`config.mk`:
```
export PLATFORM = asap7
export DESIGN_NAME = sine_wave_analyzer
export DESIGN_NICKNAME = d
export VERILOG_FILES = /design/src/rtl/sine_wave_analyzer.sv
export SDC_FILE = /design/constraint.sdc
export NUM_CORES = 1
export LEC_CHECK = 0
export ABC_AREA = 0
export BUFFER_PORTS_ARGS = -buffer_cell BUFx4_ASAP7_75t_R
export CAP_MARGIN = 20
export CORE_UTILIZATION = 45
export CORNER = BC
export CTS_BUF_LIST = BUFx4_ASAP7_75t_R BUFx8_ASAP7_75t_R
export CTS_CLUSTER_DIAMETER = 30
export DETAILED_ROUTE_END_ITERATION = 7
export GPL_TIMING_DRIVEN = 0
export HOLD_SLACK_MARGIN = 5.0
export MAX_ROUTING_LAYER = M5
export PLACE_DENSITY = 0.68
export SETUP_SLACK_MARGIN = 20.0
export SLEW_MARGIN = 20
export SYNTH_ARGS = -nofsm -noshare
export SYNTH_HDL_FRONTEND = slang
export SYNTH_SLANG_ARGS = --single-unit
export TNS_END_PERCENT = 20
```
`constraint.sdc`:
```
# times in ps, capacitances in fF
create_clock -name clk -period 265 [get_ports clk]
set_input_delay 13.25 -clock clk [delete_from_list [all_inputs] [get_ports clk]]
set_output_delay 13.25 -clock clk [all_outputs]
set_load 5 [all_outputs]
```
`src/rtl/sine_wave_analyzer.sv`:
```
// Sine wave analyzer: locks onto rising midpoint crossings of an offset-binary stream and
// reports period, peak max/min and amplitude per cycle. Optional hysteresis: SINE_ANA_HYST_EN.
module sine_wave_analyzer #(
  parameter int DW    = 8,
  parameter int MID   = 128,
  parameter int CNT_W = 16,
  parameter int HYST  = 4
) (
  input  logic             clk,
  input  logic             rst_n,
  input  logic [DW-1:0]    din,
  input  logic             din_valid,
  output logic [CNT_W-1:0] period,
  output logic [DW-1:0]    pk_max,
  output logic [DW-1:0]    pk_min,
  output logic [DW-1:0]    amp,
  output logic             meas_valid,
  output logic             locked,
  output logic             timeout
);

  typedef enum logic {SEARCH, TRACK} state_t;

  state_t           state, state_nx;
  logic [CNT_W-1:0] cnt;
  logic [DW-1:0]    run_max, run_min;
  logic             above, cur_above, crossing, cnt_full;

`ifdef SINE_ANA_HYST_EN
  localparam int BAND = HYST;
`else
  // A zero-width band makes the threshold logic reduce to a plain din >= MID compare.
  localparam int BAND = HYST * 0;
`endif

  localparam logic [DW:0] HI_TH = (DW+1)'(MID + BAND);
  localparam logic [DW:0] LO_TH = (DW+1)'(MID - BAND);

  always_comb begin
    cur_above = above;
    if ({1'b0, din} >= HI_TH)
      cur_above = 1'b1;
    else if ({1'b0, din} < LO_TH)
      cur_above = 1'b0;
  end

  assign crossing = din_valid && !above && cur_above;
  assign cnt_full = (cnt == '1);

  always_ff @(posedge clk) begin
    if (!rst_n) state <= SEARCH;
    else        state <= state_nx;
  end

  always_comb begin
    state_nx = state;
    if (din_valid) begin
      case (state)
        SEARCH: if (crossing) state_nx = TRACK;
        TRACK:  if (!crossing && cnt_full) state_nx = SEARCH;
        default: state_nx = SEARCH;
      endcase
    end
  end

  always_ff @(posedge clk) begin
    if (!rst_n) begin
      cnt        <= '0;
      run_max    <= '0;
      run_min    <= '1;
      above      <= 1'b1;
      period     <= '0;
      pk_max     <= '0;
      pk_min     <= '0;
      amp        <= '0;
      meas_valid <= 1'b0;
      locked     <= 1'b0;
      timeout    <= 1'b0;
    end else begin
      meas_valid <= 1'b0;
      timeout    <= 1'b0;
      if (din_valid) begin
        above <= cur_above;
        if (state == SEARCH) begin
          if (crossing) begin
            cnt     <= CNT_W'(1);
            run_max <= din;
            run_min <= din;
          end
        end else if (crossing) begin
          // Closing crossing sample also opens the next cycle, so a crossing beats timeout.
          period     <= cnt;
          pk_max     <= run_max;
          pk_min     <= run_min;
          amp        <= run_max - run_min;
          meas_valid <= 1'b1;
          locked     <= 1'b1;
          cnt        <= CNT_W'(1);
          run_max    <= din;
          run_min    <= din;
        end else if (cnt_full) begin
          timeout <= 1'b1;
          locked  <= 1'b0;
        end else begin
          cnt <= cnt + CNT_W'(1);
          if (din > run_max) run_max <= din;
          if (din < run_min) run_min <= din;
        end
      end
    end
  end

endmodule

```
==> run summary, run 1 <==
CTS Buf Count - 9
Post-Route Setup TNS - 0 ps
Non-Filler Instances - 609
Mean Syn Cell Area - 0.127 um^2
Outcome - finished clean
# DRC - 0
Initial Util - 0.468
Final Wtd Congestion - 0.610
Seq cells post-synth - 77
Final Hold Vio Count - 0
Netlist cell types - 33
DP HPWL - 858 um
Tightest Pin Transition - 55.9 ps
Placement Cell Area - 63.7 um^2
Ratio of cells with drive above 1 in the final layout - 0.448
WP data arrival - 280 ps
Largest net degree at the start of global routing - 13
Die Y-Extent - 13.1 um
Register area share after synthesis - 0.401
Min cycle time layout - 241 ps
Power Density - 12100 mW/mm^2
Synth Flop Type - DFFHQNx1
Critical path launch point type - flop
Vias in the first global route - 3727
RSZ-0062 raised after global routing - true
Count of pins over their slew limit - 0
Die W - 13.1 um
Inst Count DP - 573
Fin crit share - 0.910
Syn_nets - 453
Detailed-route via count - 4168
Cell area after synthesis - 55.9 um^2
Grt ovf - 0
First-pass GRT wire length - 1790 um
Worst-Skew Late Latency - 47 ps
Final instance area - 67.0 um^2
Clock Pin Slew Worst Setup and Hold Paths - 19 ps
Setup CP Type - flop to flop
CTS tree - done
Slew margin rel. - 0.825
YS warnings - 1
Clock Root Buffer - BUFx4
GRT Overall Usage - 0.103
FP Rows - 40
Final ANT Viol Nets - 0
Nets - 537
Peak supply drop - 0.00621 V
Syn Inst Count - 440
PortBufs - 53
Highest Clock Rate - 4.15 GHz
Die area - 173 um^2
Setup WS post-layout - 23.9 ps
Share of flip-flops with an asynchronous set or reset - 0
Worst Hold Class - primary input to flop
Pre-CTS WS - 14.2 ps
CP Capture Type - flop
CORE AREA - 120 um^2
Leak - 48.8 nW
Vias per cell - 6.84
Clock skew - 3.30 ps
Max Root-Sink Buffers - 2
Initial DRC Count - 68
Final setup viols - 0
Final Total Pwr - 0.000810 W
Post-DR wirelength/cell - 1.85 um
Ant diodes - 0
Crit path max fanout - 10
CP required - 304 ps
H-tree depth - 3
Pre-antenna DRT Iters - 3
IO Count - 54
Layout area overhead - 19.7%
Final wirelength - 1130 um
Max-Cap Viols - 0
Clock sink total - 77
[worst paths after layout]
path	cells past startpoint	slack, ps	endpoint	startpoint
min	3	7	run_max[4]$_SDFFE_PN0P_	din[4]
max	7	24	cnt[1]$_SDFFE_PN0P_	cnt[4]$_SDFFE_PN0P_
min reg2reg	1	41	cnt[15]$_SDFFE_PN0P_	cnt[15]$_SDFFE_PN0P_
max reg2reg	7	24	cnt[1]$_SDFFE_PN0P_	cnt[4]$_SDFFE_PN0P_
[routing by layer]
| metal | global-route usage | wire length [um] |
|---|---|---|
| M7 | - | 0 |
| M6 | - | 0 |
| M5 | 0.0256 | 34 |
| M4 | 0.0163 | 59 |
| M3 | 0.145 | 515 |
| M2 | 0.199 | 516 |
[cells by family (layout without fill, tap and decap cells)]
family,after synthesis,count (layout),synth area share
AO/OA/AOI/OAI,125,125,0.241
AND/OR/NAND/NOR,117,117,0.190
buffers and inverters,93,182,0.0878
flip-flops,77,77,0.401
XOR/XNOR,21,21,0.0602
adder cells (fa/ha/maj),7,7,0.0190
[cell usage in the layout (no fill, tap or decap), types with 14 or more instances in the layout]
master,count
NAND2x1,31
OA211x2,51
BUFx4,64
OR3x1,26
AND3x1,14
BUFx2,35
XOR2x2,16
DFFHQNx1,73
INVx1,66
AO21x1,43
AND2x2,18
[Yosys cell counts (all sizes together), types with 7 or more instances]
master  count  area (um^2)
AND2       18         1.57
AND3       14         1.22
AO21       43         3.76
BUF        26         1.98
DFFHQN     77         22.5
INV        67         2.93
NAND2      31         2.71
OA21        8        0.816
OA211      51         5.95
OAI21       8        0.933
OR2         7        0.642
OR3        27         2.38
XOR2       16         2.57
[critical path, cell delays in order (launching register included)]
cell and delay (ps):
DFFHQNx2 51, OR5x1 36, OR4x2 39, AOI21x1 26, BUFx2 33, AO21x1 16
AND2x2 14, OA21x2 15
[through the flow]
step,utilization,hold slack (ps)
3_5_place_dp,0.533,40.9
2_1_floorplan,-,22.9
5_1_grt,0.560,5.33
3_3_place_gp,0.533,41.1
6_report,0.560,7.13
4_1_cts,0.553,5.66
[where the power goes]
| group | leakage (nW) | internal, W | switching, W |
|---|---|---|---|
| combinational | 35.1 | 0.0000438 | 0.0000396 |
| sequential | 12.5 | 0.000443 | 0.00000608 |
| clock | 1.17 | 0.000122 | 0.000155 |
| total | 48.8 | 0.000609 | 0.000201 |
[flip-flops by register name, indices dropped and copies added, names as in the netlist, 8 cells and up]
register,cells
amp,8
cnt,16
period,16
pk_max,8
pk_min,8
run_max,8
run_min,8
[area by class of cell]
cell class | instances | area (um^2)
plain buffers | 26 | 1.98
well taps | 80 | 2.33
inverters | 67 | 2.95
repair buffers | 73 | 7.00
flip-flops and latches | 77 | 22.5
clock buffers | 12 | 1.30
fillers | 645 | 52.6
multi-input cells | 270 | 28.6
clock inverters | 4 | 0.277
[repair_timing]
| action | 4_1_cts | 5_1_grt |
|---|---|---|
| hold buffers | 11 | 0 |
| setup buffers | 0 | 9 |
| pin swaps | 0 | 1 |
| endpoints found under the setup margin | 8 | 11 |
| resized for setup | 3 | 3 |
| endpoints found under the hold margin | 16 | 0 |
Note: power is estimated with default switching activity, not from simulation.
==> run 2, diff against run 1 <==
--- a/config.mk
+++ b/config.mk
@@ -19,2 +19,3 @@
 export PLACE_DENSITY = 0.68
+export REMOVE_ABC_BUFFERS = 1
 export SETUP_SLACK_MARGIN = 20.0
==> constraint.sdc (replaced) <==
# times in ps, capacitances in fF
create_clock -name clk -period 265 [get_ports clk]
set_input_delay 53 -clock clk [delete_from_list [all_inputs] [get_ports clk]]
set_output_delay 53 -clock clk [all_outputs]
set_load 5 [all_outputs]
==> run 2 against run 1 <==
Net effect: total power is 1.2% lower; design area is 3.9% lower; largest power group unchanged; wire length is 7.6% lower; largest cell class unchanged; via count is 5.8% lower.
==> run summary, run 2 (synthesis gave the netlist of run 1 again) <==
Outcome - finished clean
CTS tree - done
Filler instances - 630
Clock sink total - 77
Gate power share - 0.092
CORE AREA - 120 um^2
Int Power - 0.000602 W
Worst reg-to-reg path cell count - 10
Tightest Pin Transition - 121 ps
DP HPWL - 735 um
Die area - 173 um^2
Initial DRC Count - 87
# DRC - 0
M2 WL - 465 um
Switch share - 0.247
Crit path max fanout - 3
Pre-CTS WS - -84.4 ps
Grt ovf - 0
H-tree depth - 3
Vias per cell - 6.87
Worst Hold Class - primary input to flop
CTS Buf Count - 9
RSZ-0062 raised after global routing - true
Most frequent cells in the layout - 73 x DFFHQNx1, 66 x INVx1, 64 x BUFx4
Most common cell after layout, fill and taps aside - DFFHQNx1
Layout area overhead - 15.1%
Clock skew - 3.04 ps
Initial Util - 0.468
Largest registers - cnt (16), period (16)
PortBufs - 53
IO Count - 54
Critical path launch point type - flop
Max Root-Sink Buffers - 2
Ant diodes - 0
Highest Clock Rate - 4.11 GHz
Sequential Power Share - 0.563
Die Y-Extent - 13.1 um
Die W - 13.1 um
WL M4 - 67 um
Clk pwr share - 0.345
Post-Route Setup TNS - 0 ps
Largest net degree at the start of global routing - 58
Detailed-route via count - 3927
Final Hold Vio Count - 0
CP required - 303 ps
Pre-antenna DRT Iters - 4
Fin crit share - 0.919
P_sw - 0.000197 W
Ratio of cells with drive above 1 in the final layout - 0.411
Nets - 500
Final wirelength - 1040 um
WP data arrival - 282 ps
Inst Count DP - 547
Power Density - 12400 mW/mm^2
Clock Pin Slew Worst Setup and Hold Paths - 18 ps
Final ANT Viol Nets - 0
Worst-Skew Late Latency - 47 ps
Count of pins over their slew limit - 0
Post-DR wirelength/cell - 1.82 um
FP Rows - 40
Slew margin rel. - 0.621
Clock Root Buffer - BUFx4
Register-to-register setup slack - 21 ps
Reg area - 22.5 um^2
CP Capture Type - flop
Leak - 46.6 nW
Min cycle time layout - 244 ps
Setup WS post-layout - 21.4 ps
Max-Cap Viols - 0
Vias in the first global route - 3624
Peak supply drop - 0.00691 V
Final setup viols - 0
Non-Filler Instances - 572
Final Wtd Congestion - 0.562
Setup CP Type - flop to flop
Multi-input logic area - 28.8 um^2
GRT Overall Usage - 0.0979
Hold path depth - 2
M3 WL post-DR - 462 um
First-pass GRT wire length - 1710 um
-- run 2: critical path, stage by stage (launching register included) --
cell      delay (ps)
DFFHQNx1          43
INVx1             12
AND2x2            21
FAx1              15
INVx1             16
FAx1              25
MAJx2             24
MAJx2             20
XNOR2x2           27
NAND2x1            7
OA211x2           23
-- run 2: per-stage QoR --
| stage | util | instance area (um^2) | total power [W] | hold slack [ps] |
|---|---|---|---|---|
| floorplan | - | 54.0 | 0.000518 | 38.4 |
| global placement | 0.516 | 61.7 | 0.000538 | 40.0 |
| detailed placement | 0.516 | 61.7 | 0.000539 | 40.9 |
| CTS | 0.533 | 63.7 | 0.000803 | 32.4 |
| global route | 0.538 | 64.4 | 0.000821 | 31.0 |
| finish | 0.538 | 64.4 | 0.000800 | 33.6 |
-- run 2: area by class of cell --
cell class / instances / share of cell area
inverter: 67 / 0.0458
sequential: 77 / 0.350
tap: 80 / 0.0362
timing repair buffer: 62 / 0.0963
clock buffer: 12 / 0.0202
multi-input combinational: 270 / 0.448
clock inverter: 4 / 0.00430
-- run 2: what timing repair did --
| item | CTS | global route |
|---|---|---|
| hold buffers | 0 | 0 |
| endpoints found under the setup margin | 66 | 12 |
| pin swaps | 0 | 1 |
| resized for setup | 6 | 3 |
| cloned | 0 | 0 |
| setup buffers | 2 | 7 |
-- run 2: final timing paths --
check	start	end
max	run_min[0]$_SDFFE_PN1P_	amp[5]$_SDFFE_PN0P_
min	din[0]	run_max[0]$_SDFFE_PN0P_
max reg2reg	run_min[0]$_SDFFE_PN1P_	amp[5]$_SDFFE_PN0P_
min reg2reg	cnt[15]$_SDFFE_PN0P_	cnt[15]$_SDFFE_PN0P_
-- run 2: routing by layer --
layer	up-vias	GRT usage	share of wire
M7	-	-	0
M2	2087	0.187	0.45
M1	1591	-	-
M5	0	0.0354	0.043
M3	205	0.134	0.44
M6	0	-	0
M4	44	0.0136	0.064
-- run 2: power groups by stage --
stage	Sequential (W)	Clock, W	Combinational [W]
4_1_cts	0.000450	0.000280	0.0000729
3_3_place_gp	0.000467	0	0.0000714
5_1_grt	0.000450	0.000294	0.0000767
3_5_place_dp	0.000467	0	0.0000720
6_report	0.000450	0.000276	0.0000734
2_1_floorplan	0.000466	0	0.0000518
